## src/rtl/mul8_seq.sv

```systemverilog
// Sequential 8x8 unsigned multiplier: one 4x4 Wallace-tree multiplier reused over
// four partial-product cycles, with valid/ready handshakes on both sides.

module wallace_multiplier (
  input  logic [3:0] x,
  input  logic [3:0] y,
  output logic [7:0] p
);

  // {carry, sum}
  function automatic logic [1:0] ha(input logic i0, input logic i1);
    return {i0 & i1, i0 ^ i1};
  endfunction

  function automatic logic [1:0] fa(input logic i0, input logic i1, input logic i2);
    return {(i0 & i1) | (i2 & (i0 ^ i1)), i0 ^ i1 ^ i2};
  endfunction

  logic [3:0] pp [4];
  logic [1:0] h1, f2, f3, f4, h5;
  logic [1:0] k2, k3, k4, k5, k6;
  logic [7:0] row_s, row_c;

  always_comb begin
    for (int i = 0; i < 4; i++) begin
      pp[i] = x & {4{y[i]}};
    end
  end

  // Reduction level 1: pp[i][j] carries weight i+j
  assign h1 = ha(pp[0][1], pp[1][0]);
  assign f2 = fa(pp[0][2], pp[1][1], pp[2][0]);
  assign f3 = fa(pp[0][3], pp[1][2], pp[2][1]);
  assign f4 = fa(pp[1][3], pp[2][2], pp[3][1]);
  assign h5 = ha(pp[2][3], pp[3][2]);

  // Reduction level 2: leaves at most two bits per column
  assign k2 = ha(h1[1], f2[0]);
  assign k3 = fa(f2[1], f3[0], pp[3][0]);
  assign k4 = ha(f3[1], f4[0]);
  assign k5 = ha(f4[1], h5[0]);
  assign k6 = ha(h5[1], pp[3][3]);

  assign row_s = {1'b0, k6[0], k5[0], k4[0], k3[0], k2[0], h1[0], pp[0][0]};
  assign row_c = {k6[1], k5[1], k4[1], k3[1], k2[1], 3'b000};

  assign p = row_s + row_c;

endmodule

module mul8_seq #(
  parameter int unsigned ZERO_SKIP = 1
) (
  input  logic        clk,
  input  logic        rst,
  input  logic        in_valid,
  output logic        in_ready,
  input  logic [7:0]  a,
  input  logic [7:0]  b,
  output logic        out_valid,
  input  logic        out_ready,
  output logic [15:0] product,
  output logic        busy
);

  localparam int DATA_W = 8;

  localparam logic [2:0] IDLE = 3'd0;
  localparam logic [2:0] PP0  = 3'd1;
  localparam logic [2:0] PP1  = 3'd2;
  localparam logic [2:0] PP2  = 3'd3;
  localparam logic [2:0] PP3  = 3'd4;
  localparam logic [2:0] DONE = 3'd5;

  logic [2:0]          state;
  logic [DATA_W-1:0]   a_r, b_r;
  logic [2*DATA_W-1:0] acc;
  logic [3:0]          mx, my;
  logic [7:0]          pp;
  logic [2*DATA_W-1:0] pp_sh;
  logic                zero_op;

  wallace_multiplier u_mul (
    .x (mx),
    .y (my),
    .p (pp)
  );

  // Nibble selection and weight of the partial product for the current cycle
  always_comb begin
    mx    = a_r[3:0];
    my    = b_r[3:0];
    pp_sh = {8'h00, pp};
    case (state)
      PP1: begin
        mx    = a_r[7:4];
        pp_sh = {4'h0, pp, 4'h0};
      end
      PP2: begin
        my    = b_r[7:4];
        pp_sh = {4'h0, pp, 4'h0};
      end
      PP3: begin
        mx    = a_r[7:4];
        my    = b_r[7:4];
        pp_sh = {pp, 8'h00};
      end
      default: ;
    endcase
  end

  assign zero_op = (ZERO_SKIP != 0) && ((a == '0) || (b == '0));

  always_ff @(posedge clk) begin
    if (rst) begin
      state <= IDLE;
      a_r   <= '0;
      b_r   <= '0;
      acc   <= '0;
    end else begin
      case (state)
        IDLE: begin
          if (in_valid) begin
            a_r   <= a;
            b_r   <= b;
            acc   <= '0;
            state <= zero_op ? DONE : PP0;
          end
        end
        PP0: begin
          acc   <= acc + pp_sh;
          state <= PP1;
        end
        PP1: begin
          acc   <= acc + pp_sh;
          state <= PP2;
        end
        PP2: begin
          acc   <= acc + pp_sh;
          state <= PP3;
        end
        PP3: begin
          acc   <= acc + pp_sh;
          state <= DONE;
        end
        DONE: begin
          if (out_ready) state <= IDLE;
        end
        default: state <= IDLE;
      endcase
    end
  end

  assign in_ready  = (state == IDLE);
  assign out_valid = (state == DONE);
  assign busy      = (state != IDLE);
  assign product   = acc;

endmodule

```

## config.mk

```make
export PLATFORM = ihp-sg13g2
export DESIGN_NAME = mul8_seq
export DESIGN_NICKNAME = d
export VERILOG_FILES = /design/src/rtl/mul8_seq.sv
export SDC_FILE = /design/constraint.sdc
export NUM_CORES = 1
export LEC_CHECK = 0
export ABC_CLOCK_PERIOD_IN_PS = 4070
export BUFFER_PORTS_ARGS = -buffer_cell sg13g2_buf_2
export CAP_MARGIN = 10
export CORE_MARGIN = 20
export CORE_UTILIZATION = 62
export DETAILED_ROUTE_END_ITERATION = 8
export PLACE_DENSITY = 0.88
export SLEW_MARGIN = 20
export SYNTH_ARGS = -nofsm -noshare
export SYNTH_HDL_FRONTEND = slang
export SYNTH_SLANG_ARGS = --single-unit
```

## constraint.sdc

```tcl
create_clock -name clk -period 4.07 [get_ports clk]
set_input_delay 0.6105 -clock clk [delete_from_list [all_inputs] [get_ports clk]]
set_output_delay 0.6105 -clock clk [all_outputs]
set_load 0.05 [all_outputs]
```

## ihp-sg13g2_excerpts/config.mk

```make
# Excerpt of ihp-sg13g2/config.mk
# The design's config.mk overrides what is set with ?=.
export DONT_USE_CELLS += \
sg13g2_lgcp_1 \
sg13g2_sighold \
sg13g2_slgcp_1 \
sg13g2_dfrbp_2
export MIN_ROUTING_LAYER    ?= Metal2
export MAX_ROUTING_LAYER    ?= Metal5
```

## ihp-sg13g2_excerpts/tech.lef

```lef
# Excerpt of ihp-sg13g2/lef/sg13g2_tech.lef
LAYER Metal2
  TYPE ROUTING ;
  DIRECTION VERTICAL ;
  PITCH 0.48 ;
  WIDTH 0.20 ;
END Metal2
LAYER Metal3
  TYPE ROUTING ;
  DIRECTION HORIZONTAL ;
  PITCH 0.42 ;
  WIDTH 0.20 ;
END Metal3
LAYER Metal4
  TYPE ROUTING ;
  DIRECTION VERTICAL ;
  PITCH 0.48 ;
  WIDTH 0.20 ;
END Metal4
LAYER Metal5
  TYPE ROUTING ;
  DIRECTION HORIZONTAL ;
  PITCH 0.42 ;
  WIDTH 0.20 ;
END Metal5
# Excerpt of ihp-sg13g2/lef/sg13g2_stdcell.lef
SITE CoreSite
  CLASS CORE ;
  SIZE 0.48 BY 3.78 ;
END CoreSite
```

## ihp-sg13g2_excerpts/setRC.tcl

```tcl
# Excerpt of ihp-sg13g2/setRC.tcl
# Resistance in kohm and capacitance in pF, per um of wire. Final timing uses extracted values instead.
set_layer_rc -layer Metal2 -resistance 2.53519E-03 -capacitance 1.69121E-04
set_layer_rc -layer Metal3 -resistance 1.54329E-03 -capacitance 1.82832E-04
set_layer_rc -layer Metal4 -resistance 6.31424E-04 -capacitance 1.66454E-04
set_layer_rc -layer Metal5 -resistance 6.84051E-04 -capacitance 8.57431E-05
set_wire_rc -signal -resistance 2.07259E-03 -capacitance 1.73072E-04
set_wire_rc -clock -resistance 2.48603E-03 -capacitance 1.44812E-04
```

## ihp-sg13g2_excerpts/cells.lib

```liberty
/* Parts of the Liberty data used for synthesis and timing (excerpt, values as in the source). It
   holds, for a selection of cell families, the type with the most instances after synthesis. Some
   cells of the worst setup path after synthesis are included. Delay tables are given for some arcs
   of that path. Of an arc's conditions, only those that set its delay on the path are kept. The
   other tables are samples, cut to their first index points. Everything else is left out. */
/* ihp-sg13g2/lib/sg13g2_stdcell_typ_1p20V_25C.lib */
library (sg13g2_stdcell_typ_1p20V_25C) {
  delay_model : table_lookup;
  capacitive_load_unit (1,pf);
  leakage_power_unit : "1pW";
  time_unit : "1ns";
  voltage_unit : "1V";
  nom_temperature : 25;
  nom_voltage : 1.2;
  operating_conditions (sg13g2_stdcell_typ_1p20V_25C) {
    process : 1;
    temperature : 25;
    voltage : 1.2;
  }
  power_lut_template (POWER_7x7ds1) {
    variable_1 : input_transition_time;
    variable_2 : total_output_net_capacitance;
  }
  lu_table_template (TIMING_DELAY_7x7ds1) {
    variable_1 : input_net_transition;
    variable_2 : total_output_net_capacitance;
  }
  cell (sg13g2_a21oi_1) {
    area : 9.072;
    cell_leakage_power : 114.477;
    pin (Y) {
      direction : "output";
      function : "!((A1*A2)+B1)";
      max_capacitance : 0.3;
    }
    pin (A1) {
      direction : "input";
      capacitance : 0.00301392;
    }
    pin (A2) {
      direction : "input";
      capacitance : 0.00304949;
    }
    pin (B1) {
      direction : "input";
      capacitance : 0.00287829;
    }
  }
  cell (sg13g2_buf_1) {
    area : 7.2576;
    cell_leakage_power : 110.317;
    pin (X) {
      direction : "output";
      function : "A";
      max_capacitance : 0.3;
    }
    pin (A) {
      direction : "input";
      capacitance : 0.00226339;
    }
  }
  cell (sg13g2_nand2_1) {
    area : 7.2576;
    cell_leakage_power : 81.2456;
    pin (Y) {
      direction : "output";
      function : "!(A*B)";
      max_capacitance : 0.3;
      internal_power () {
        related_pin : "B";
        rise_power (POWER_7x7ds1) {
          index_1 ("0.0186, 0.0966");
          index_2 ("0.001, 0.0234, 0.039");
          values ( \
            "0.00191815, 0.00206323, 0.00203896", \
            "0.00176814, 0.00192937, 0.00193448" \
          );
        }
      }
    }
    pin (A) {
      direction : "input";
      capacitance : 0.00288593;
    }
    pin (B) {
      direction : "input";
      capacitance : 0.00297812;
    }
  }
  cell (sg13g2_nor2_1) {
    area : 7.2576;
    cell_leakage_power : 82.9235;
    pin (Y) {
      direction : "output";
      function : "!(A+B)";
      max_capacitance : 0.3;
    }
    pin (A) {
      direction : "input";
      capacitance : 0.00304068;
    }
    pin (B) {
      direction : "input";
      capacitance : 0.00291906;
    }
  }
  cell (sg13g2_nor4_2) {
    area : 21.7728;
    pin (Y) {
      direction : "output";
      function : "!(A+B+C+D)";
      max_capacitance : 0.6;
      timing () {
        related_pin : "A";
        timing_sense : negative_unate;
        timing_type : combinational;
        cell_fall (TIMING_DELAY_7x7ds1) {
          index_1 ("0.0186, 0.0966, 0.174, 0.3294, 0.6408, 1.263, 2.5074");
          index_2 ("0.001, 0.0468, 0.078, 0.1296, 0.216, 0.36, 0.6");
          values ( \
            "0.0276348, 0.0841821, 0.119933, 0.178039, 0.274586, 0.434261, 0.699505", \
            "0.0613894, 0.131976, 0.169461, 0.228085, 0.324354, 0.483883, 0.749397", \
            "0.0820734, 0.169756, 0.212459, 0.275245, 0.373392, 0.533083, 0.798394", \
            "0.110979, 0.227688, 0.280856, 0.355988, 0.464765, 0.630026, 0.895643", \
            "0.150344, 0.312697, 0.384723, 0.481755, 0.616349, 0.806637, 1.08903", \
            "0.200341, 0.432484, 0.533679, 0.667275, 0.848355, 1.08963, 1.42595", \
            "0.258762, 0.586112, 0.73446, 0.92792, 1.17827, 1.51201, 1.94959" \
          );
        }
      }
    }
    pin (A) {
      direction : "input";
      capacitance : 0.00575888;
    }
    pin (B) {
      direction : "input";
      capacitance : 0.00571716;
    }
    pin (C) {
      direction : "input";
      capacitance : 0.00567206;
    }
    pin (D) {
      direction : "input";
      capacitance : 0.00553397;
    }
  }
  cell (sg13g2_o21ai_1) {
    area : 9.072;
    cell_leakage_power : 126.64;
    pin (Y) {
      direction : "output";
      function : "!((A1+A2)*B1)";
      max_capacitance : 0.3;
      timing () {
        related_pin : "B1";
        timing_sense : negative_unate;
        timing_type : combinational;
        when : "(!A1 * A2)";
        cell_rise (TIMING_DELAY_7x7ds1) {
          index_1 ("0.0186, 0.0966, 0.174, 0.3294, 0.6408, 1.263, 2.5074");
          index_2 ("0.001, 0.0234, 0.039, 0.0648, 0.108, 0.18, 0.3");
          values ( \
            "0.0262113, 0.103863, 0.156151, 0.242507, 0.386914, 0.627693, 1.0289", \
            "0.049992, 0.147256, 0.200681, 0.287231, 0.43188, 0.672791, 1.0747", \
            "0.0625123, 0.18345, 0.241251, 0.329751, 0.474512, 0.715363, 1.11694", \
            "0.0802571, 0.241576, 0.311932, 0.411152, 0.56194, 0.803997, 1.20556", \
            "0.103777, 0.328262, 0.421662, 0.547293, 0.722422, 0.979961, 1.38616", \
            "0.13537, 0.446501, 0.576663, 0.744918, 0.972709, 1.28196, 1.72688", \
            "0.176977, 0.604649, 0.788552, 1.02673, 1.33513, 1.7471, 2.29607" \
          );
        }
      }
      internal_power () {
        related_pin : "B1";
        rise_power (POWER_7x7ds1) {
          index_1 ("0.0186, 0.0966");
          index_2 ("0.001, 0.0234, 0.039");
          values ( \
            "0.00172614, 0.00224959, 0.00224182", \
            "0.00156982, 0.00200902, 0.00204874" \
          );
        }
      }
    }
    pin (A1) {
      direction : "input";
      capacitance : 0.00337155;
    }
    pin (A2) {
      direction : "input";
      capacitance : 0.0033406;
    }
    pin (B1) {
      direction : "input";
      capacitance : 0.00320963;
    }
  }
}
```

# Word-level counts from Yosys, hierarchy flattened
# Index checks and enable logic that the tools add are counted.
word_totals:
  ff_bits: 35
  out_inout_bits: 19
  elab_cells: 71
  input_bits: 20
op_classes:
  addsub: 2
  n_reduce_logical: 13
  bitwise: 36
  muxes: 9
  n_eq_ne: 7
op_table:
  columns: ["op", "n"]
  rows:
  - ["case mux 16 bit (2 select lines)", 2]
  - ["case mux 3 bit (6 select lines)", 1]
  - ["adder 16 bit", 1]
  - ["bitwise AND 4 bit", 4]
  - ["zero test 8 bit", 2]
  - ["2-to-1 mux 16 bit", 1]
  - ["bitwise AND 1 bit", 14]
  - ["bitwise XOR 1 bit", 14]
  - ["2-to-1 mux 3 bit", 3]
  - ["adder 7 x 8 -> 8 bit", 1]
  - ["2-to-1 mux 4 bit", 2]
  - ["equality test 3 x 2 -> 1 bit (second input constant)", 2]
  - ["equality test 3 bit (second input constant)", 2]
  - ["AND reduction 2 bit", 3]
  - ["OR reduction 2 bit", 3]
  - ["OR 1 bit", 4]
  - ["OR reduction 4 bit", 1]
  - ["equality test 3 x 1 -> 1 bit (second input constant)", 1]
  - ["zero test 3 bit", 1]
  - ["nonzero test 3 bit", 1]
  - ["inequality test 2 x 1 -> 1 bit (second input constant)", 1]
  - ["inequality test 2 bit (second input constant)", 1]
  - ["nonzero test 2 bit", 1]
  - ["logical OR 1 bit", 1]

# Longest topological paths before layout
logic_depth:
  ltp_word: 14
  ltp_mapped: 25
  mapped_depth_nobuf: 19

# By module
# Synthesis repeated with hierarchy kept, for this count alone.
hier_totals:
  cells_unflattened: 542
  area_unflattened_um2: 6599.8
by_module_without_submodules:
  columns: ["mod", "instances", "cells_per_inst", "area_per_inst_um2"]
  rows:
  - ["mul8_seq", 1, 449, 5611.1]
  - ["wallace_multiplier", 1, 93, 988.7]

# Worst setup path after synthesis
# OpenSTA, ideal clock, no wires.
synth_path:
  path_kind: "register to register"
  startpoint: "register state[2]"
  endpoint: "register acc[15] (netlist: product[15])"
  path_buffers: 5
  setup_slack_ns: 0.774
  t_required_ns: 3.943
  synth_period_minus_slack_ns: 3.296
  t_arrival_ns: 3.169
  setup_ns: 0.127
  path_stages_with_launch: 25
  path_cell_list: "dfrbpq_1 buf_2 nand2b_1 and2_1 a221oi_1 buf_2 a221oi_1 buf_1 o21ai_1 nand4_1 xnor2_1 o21ai_1 nand4_1 buf_4 nor4_2 nor4_2 a221oi_1 nand4_1 and3_1 buf_4 o21ai_1 nand3_1 a221oi_1 a21o_1 nand3_1"
synth_between:
  elab_chain_len: 14
  word_cells_on_any_way: 54
  classes_between: "2 x add/sub; 5 x eq/ne; 4 x mux; 36 x bitwise; 7 x reduce/logical"
synth_rtl:
  columns: ["element", "line", "rtl"]
  rows:
  - ["from (decl)", "75", "logic [2:0] state;"]
  - ["from (signal assigned)", "127", "state <= zero_op ? DONE : PP0;"]
  - ["equality test 3 bit / equality test 3 x 2 -> 1 bit (equally long branches)", "94, 121", null]
  - ["OR reduction 2 bit (no source line)", null, null]
  - ["2-to-1 mux 4 bit", "94", "case (state)"]
  - ["bitwise AND 4 bit", "26", "pp[i] = x & {4{y[i]}};"]
  - ["bitwise XOR 1 bit", "16", "return {(i0 & i1) | (i2 & (i0 ^ i1)), i0 ^ i1 ^ i2};"]
  - ["bitwise AND 1 bit", "16", null]
  - ["OR 1 bit", "16", null]
  - ["bitwise XOR 1 bit", "16", null]
  - ["bitwise AND 1 bit", "16", null]
  - ["OR 1 bit", "16", null]
  - ["adder 7 x 8 -> 8 bit", "47", "assign p = row_s + row_c;"]
  - ["case mux 16 bit (2 select lines)", "94", null]
  - ["adder 16 bit", null, null]
  - ["case mux 16 bit (2 select lines)", "121", "case (state)"]
  - ["to (signal assigned)", "131", "acc <= acc + pp_sh;"]
  - ["to (signal assigned)", "135", "acc <= acc + pp_sh;"]
  - ["to (signal assigned)", "139", "acc <= acc + pp_sh;"]
  - ["to (decl)", "77", "logic [2*DATA_W-1:0] acc;"]
# Several ways; a longest one is shown, not always the timed one.
# A chain may end at the register's enable or synchronous reset.

# Worst setup path in the final report
# Same ends and word-level chain as after synthesis.

# Use of the excerpt's cells after synthesis
synth_cell_usage:
  columns: ["cell_type", "n", "area_um2"]
  rows:
  - ["nand2_1", 65, 471.7]
  - ["nor2_1", 57, 413.7]
  - ["o21ai_1", 56, 508.0]
  - ["a21oi_1", 47, 426.4]
  - ["buf_1", 37, 268.5]
  - ["nor4_2", 3, 65.3]
  - ["other types (27)", 284, 4486.3]
  - ["all cells", 549, 6639.9]

# Slew, load and delay along the worst setup path after synthesis
# OpenSTA, ideal clock, no wires.
synth_launch:
  path_kind: "register to register"
  launch_clock_arrival_ns: 0.0000
synth_arcs:
  columns: ["cell_type", "arc", "edges", "in_slew_ns", "fanout", "output_load_pF", "cell_delay_ns"]
  rows:
  - ["dfrbpq_1", "CLK->Q", "rise->rise", 0.0000, 4, 0.0132, 0.1827]
  - ["buf_2", "A->X", "rise->rise", 0.0639, 10, 0.0287, 0.1206]
  - ["nand2b_1", "B->Y", "rise->fall", 0.0698, 5, 0.0124, 0.1052]
  - ["and2_1", "B->X", "fall->fall", 0.0874, 3, 0.0089, 0.1133]
  - ["a221oi_1", "A2->Y", "fall->rise", 0.0407, 1, 0.0027, 0.1420]
  - ["buf_2", "A->X", "rise->rise", 0.1073, 9, 0.0293, 0.1410]
  - ["a221oi_1", "B1->Y", "rise->fall", 0.0720, 1, 0.0022, 0.0729]
  - ["buf_1", "A->X", "fall->fall", 0.0851, 5, 0.0145, 0.1146]
  - ["o21ai_1", "A1->Y", "fall->rise", 0.0549, 4, 0.0115, 0.1546]
  - ["nand4_1", "C->Y", "rise->fall", 0.1604, 1, 0.0051, 0.1539]
  - ["xnor2_1", "B->Y", "fall->fall", 0.1129, 7, 0.0205, 0.1900]
  - ["o21ai_1", "A2->Y", "fall->rise", 0.1382, 2, 0.0057, 0.1348]
  - ["nand4_1", "D->Y", "rise->fall", 0.1095, 1, 0.0036, 0.1324]
  - ["buf_4", "A->X", "fall->fall", 0.0843, 6, 0.0215, 0.1084]
  - ["nor4_2", "A->Y", "fall->rise", 0.0333, 2, 0.0087, 0.1620]
  - ["nor4_2", "A->Y", "rise->fall", 0.1406, 4, 0.0138, 0.0957]
  - ["a221oi_1", "A1->Y", "fall->rise", 0.0644, 3, 0.0089, 0.1949]
  - ["nand4_1", "A->Y", "rise->fall", 0.1803, 1, 0.0025, 0.1161]
  - ["and3_1", "B->X", "fall->fall", 0.0913, 1, 0.0036, 0.1067]
  - ["buf_4", "A->X", "fall->fall", 0.0251, 7, 0.0229, 0.0808]
  - ["o21ai_1", "B1->Y", "fall->rise", 0.0325, 3, 0.0088, 0.0588]
  - ["nand3_1", "B->Y", "rise->fall", 0.1236, 2, 0.0054, 0.1145]
  - ["a221oi_1", "A1->Y", "fall->rise", 0.0848, 2, 0.0058, 0.1744]
  - ["a21o_1", "A1->X", "rise->rise", 0.1424, 1, 0.0031, 0.1384]
  - ["nand3_1", "B->Y", "rise->fall", 0.0319, 1, 0.0014, 0.0604]
synth_capture:
  t_arrival_ns: 3.1691
  t_required_ns: 3.9429
  setup_slack_ns: 0.7738

==> Implementation_results.wiki <==
{| class="wikitable"
! Metric !! Value
|-
| GR peak layer || Metal2
|-
| Final net count || 668
|-
| Number of I/O port buffers || 38
|-
| Result of the run || complete, no violations
|-
| Clock power share || 14.6%
|-
| Post-DP HPWL || ~12 mm
|-
| Sum of overflow across all layers after global routing || 0
|-
| Cts bufs inserted || 9
|-
| Synth top area share || roughly 26%
|-
| Core Region || 10100 µm²
|-
| Setup crit end || product[15]$_SDFFE_PP0P_
|-
| Setup Crit Path Kind || flip-flop to flip-flop
|-
| Portion of total power attributed to combinational logic || between 40% and 50%
|-
| Pin count of the biggest net entering global routing || 9
|-
| Pwr Density || approximately 160 nW/µm²
|-
| Sequential element share of the synthesized area || approximately 26%
|-
| Worst reg2reg path depth || 21
|-
| Number of remaining DRC errors || 0
|-
| Worst flop-to-flop path startpoint || state[2]$_SDFFE_PP0P_
|-
| Instance count of the mapped netlist || between 500 and 600
|-
| Total Metal3 wirelength after detailed routing || about 6.5 mm
|-
| Number of global-route vias before repair || about 4000
|-
| Total Die Area || 20600 µm²
|-
| Ratio of cells with drive above 1 in the final layout || 10.4%
|-
| Synth warnings || 1
|-
| Critical path data required time || ~4.2 ns
|-
| Routed wire length on Metal4 || approximately 1.2 mm
|-
| CTS clk-pin slew, worst paths || around 0.040 ns
|-
| Area contributors post-synth || dfrbpq_1 (26%), o21ai_1 (7.7%), nand2_1 (7.1%), a21oi_1 (6.4%), nor2_1 (6.2%)
|-
| Max-fanout violation count || 0
|-
| Worst-path fanout max || 8
|-
| Worst-path cell with the longest stage delay || a221oi_1
|-
| Critical path buffer and inverter count || 2
|-
| Launching instance or port of the critical path || state[2]$_SDFFE_PP0P_
|-
| Final Power || 1.19 mW
|-
| Metal4 track demand over resource || 0.161%
|-
| #FFs+latches synth || 35
|-
| LEAKAGE || 197 nW
|-
| WL final || ~15 mm
|-
| Number of vias per cell after detailed routing || 6.80
|-
| Reported max-cap violation count || 0
|-
| FF-to-FF End || product[15]$_SDFFE_PP0P_
|-
| Global routing Metal2 resource utilization || 26.0%
|-
| Gp weighted congestion || 0.523
|-
| Die X-Extent || around 140 µm
|-
| Latest clock arrival within the worst-skew pair || roughly 0.23 ns
|-
| Final critical-path setup slack || between 0.15 and 0.2 ns
|-
| Number of standard-cell rows in the floorplan || 26
|-
| Average detailed-routed wire length per instance || about 23 µm
|-
| Number of search-and-repair iterations in the first detailed-routing pass || 4
|-
| Worst max-slew margin expressed relative to the limit || around 80%
|-
| Peak ir drop on the vdd network || just under 2000 µV
|-
| Mean instance size in the synthesized netlist || approximately 12 µm²
|-
| Bufs on Longest Clock Path || 2
|-
| Cell Chain, Critical Path || xnor2_1 -> o21ai_1 -> nand2_2 -> a221oi_1 -> buf_1 -> or4_1 -> nand4_1 -> xnor2_1 -> o21ai_1 -> nand4_1 -> buf_1 -> nor4_2 -> nor4_2 -> a221oi_1 -> nand4_1 -> and3_2 -> o21ai_1 -> nand3_1 -> a221oi_1 -> a21o_1 -> nand3_1
|-
| Starting density of the core || around 65%
|-
| Worst hold slack || ~0.32 ns
|-
| Cell type contributing the most total cell area after synthesis || dfrbpq_1
|-
| Internal Pwr Total || 0.750 mW
|-
| Leading cell type by number of instances after synthesis || nand2_1
|-
| TritonCTS clock tree || done
|-
| Setup TNS || 0 ns
|-
| Number of logic stages on the critical path including buffering || 21
|-
| Minimum clock period after layout || approximately 3.9 ns
|-
| Max Freq || 256 MHz
|-
| Height of the chip || approximately 140 µm
|-
| DR iter-0 viols || between 300 and 400
|-
| Path type of the worst min-delay path || flip-flop to flip-flop
|-
| Minimum setup slack after placement || roughly 0.065 ns
|-
| Pins over their slew limit || 0
|-
| Cell class contributing the biggest share of worst-path delay || simple AND/OR/NAND/NOR gates
|-
| Transition time at the pin with the least slew margin || just under 0.5 ns
|-
| Count of antenna diodes in the layout || 0
|-
| Post-synth cell types || 33
|-
| Worst Path Arrival || about 4.0 ns
|-
| Signed area change from the synthesized netlist to the final layout || 13.2%
|-
| Final Hold Fails || 0
|-
| Leading register cell type out of synthesis || dfrbpq_1
|-
| Number of well taps || 0
|-
| Metal3 demand-to-capacity share in global routing || 15.2%
|-
| Sequential cell fraction of total power || between 40% and 50%
|-
| Setup slack on the worst flop-to-flop path || around 0.17 ns
|-
| Type of element capturing the critical path || flip-flop
|-
| Number of antenna violations at the first check in global routing || 0
|-
| Antenna Violating Nets Remaining || 0
|-
| Max H-tree Level || 3
|-
| Clock skew || around 0.0066 ns
|-
| Critical Path Source Type || flip-flop
|-
| Total via count after detailed routing || between 4000 and 5000
|-
| I/O pin count || 39
|-
| Global Route Usage Sum || about a tenth
|-
| Net switching share of the total power || 36.8%
|-
| Final worst path period share || a little over nine tenths
|-
| Total routed wire length on the Metal2 layer || around 7.5 mm
|-
| Most frequent cells after synthesis || nand2_1 (65), nor2_1 (57), o21ai_1 (56)
|-
| Clk sink count || 35
|-
| NetSw || approximately 0.44 mW
|-
| Quantity of hold-fixing buffers added after cts || 0
|-
| Endpoints failing setup || 0
|-
| Wire length of the first global-routing pass || between 20 and 25 mm
|-
| Master cell of the clock root buffer || buf_4
|-
| Netlist area before placement || between 6000 and 7000 µm²
|-
| Slowest cell delay on critical path || ~0.30 ns
|}
## flip-flops by register name, indices dropped and copies added (netlist names)
| name | cells |
|---|---|
| state | 3 |
| b_r | 8 |
| a_r | 8 |
| product | 16 |
## logic make-up after synthesis
logic type	share of synthesized area (%)
buf+inv	7.02
flops	25.8
simple gates	37.5
compound gates	24.4
xor+xnor	3.72
mux	1.37
other cells	0.109
## stage by stage
step,area [µm²],cells,util (%)
after floorplan,6890,583,-
after global placement,7150,616,70.5
after detailed placement,7150,616,70.5
after CTS,7300,630,72.0
after global routing,7520,651,74.1
final,7520,651,74.1
## power by group through the flow
stage,sequential [mW],clock [mW],combinational [mW]
after global routing,0.534,0.192,0.525
after detailed placement,0.536,0,0.452
after floorplan,0.530,0,0.352
after global placement,0.534,0,0.435
final,0.531,0.174,0.482
after CTS,0.530,0.177,0.453
## cell type report
class                      instances  area (µm²)
sequential                        35        1710
inverter                          14        76.2
tie                               35         254
multi-input combinational        452        4500
clock buffer                       9         131
fill                             503        2630
timing repair buffer             101         816
clock inverter                     5        27.2
## how the worst min path moves through the flow
stage | endpoint | from | cells after the start
floorplan | a_r[6]$_SDFFE_PP0P_ | a_r[6]$_SDFFE_PP0P_ | 2
global placement | a_r[2]$_SDFFE_PP0P_ | a_r[2]$_SDFFE_PP0P_ | 2
detailed placement | a_r[2]$_SDFFE_PP0P_ | a_r[2]$_SDFFE_PP0P_ | 2
CTS | a_r[2]$_SDFFE_PP0P_ | a_r[2]$_SDFFE_PP0P_ | 2
global route | a_r[2]$_SDFFE_PP0P_ | a_r[2]$_SDFFE_PP0P_ | 2
finish | a_r[2]$_SDFFE_PP0P_ | a_r[2]$_SDFFE_PP0P_ | 2
## placed cells by master, fill, tap and decap left out, drive strengths merged
cell type	instances
a21o	12
a21oi	47
a221oi	22
a22oi	20
and2	18
and3	15
and4	2
buf	110
dfrbpq	35
inv	19
mux2	5
nand2	66
nand2b	9
nand3	25
nand3b	6
nand4	11
nor2	57
nor2b	9
nor3	17
nor4	15
o21ai	56
or2	8
or3	9
or4	6
tiehi	35
xnor2	11
xor2	6
## metal layers
| layer | share of wire (%) | vias to the layer above |
|---|---|---|
| Metal1 | - | 2159 |
| Metal2 | 49 | 1988 |
| Metal3 | 43 | 279 |
| Metal4 | 8.2 | 2 |
| Metal5 | 0.098 | - |
## tightest hold or removal path, stage by stage (launching register included)
cell and delay [ns]:
dfrbpq_1 0.19, nand2_1 0.04, a21oi_1 0.06
## repair_timing
item	in CTS	in global routing
resized for setup	0	13
setup buffers	0	21
endpoints found under the setup margin	0	5
No activity file was read; power rests on OpenSTA's default activity.
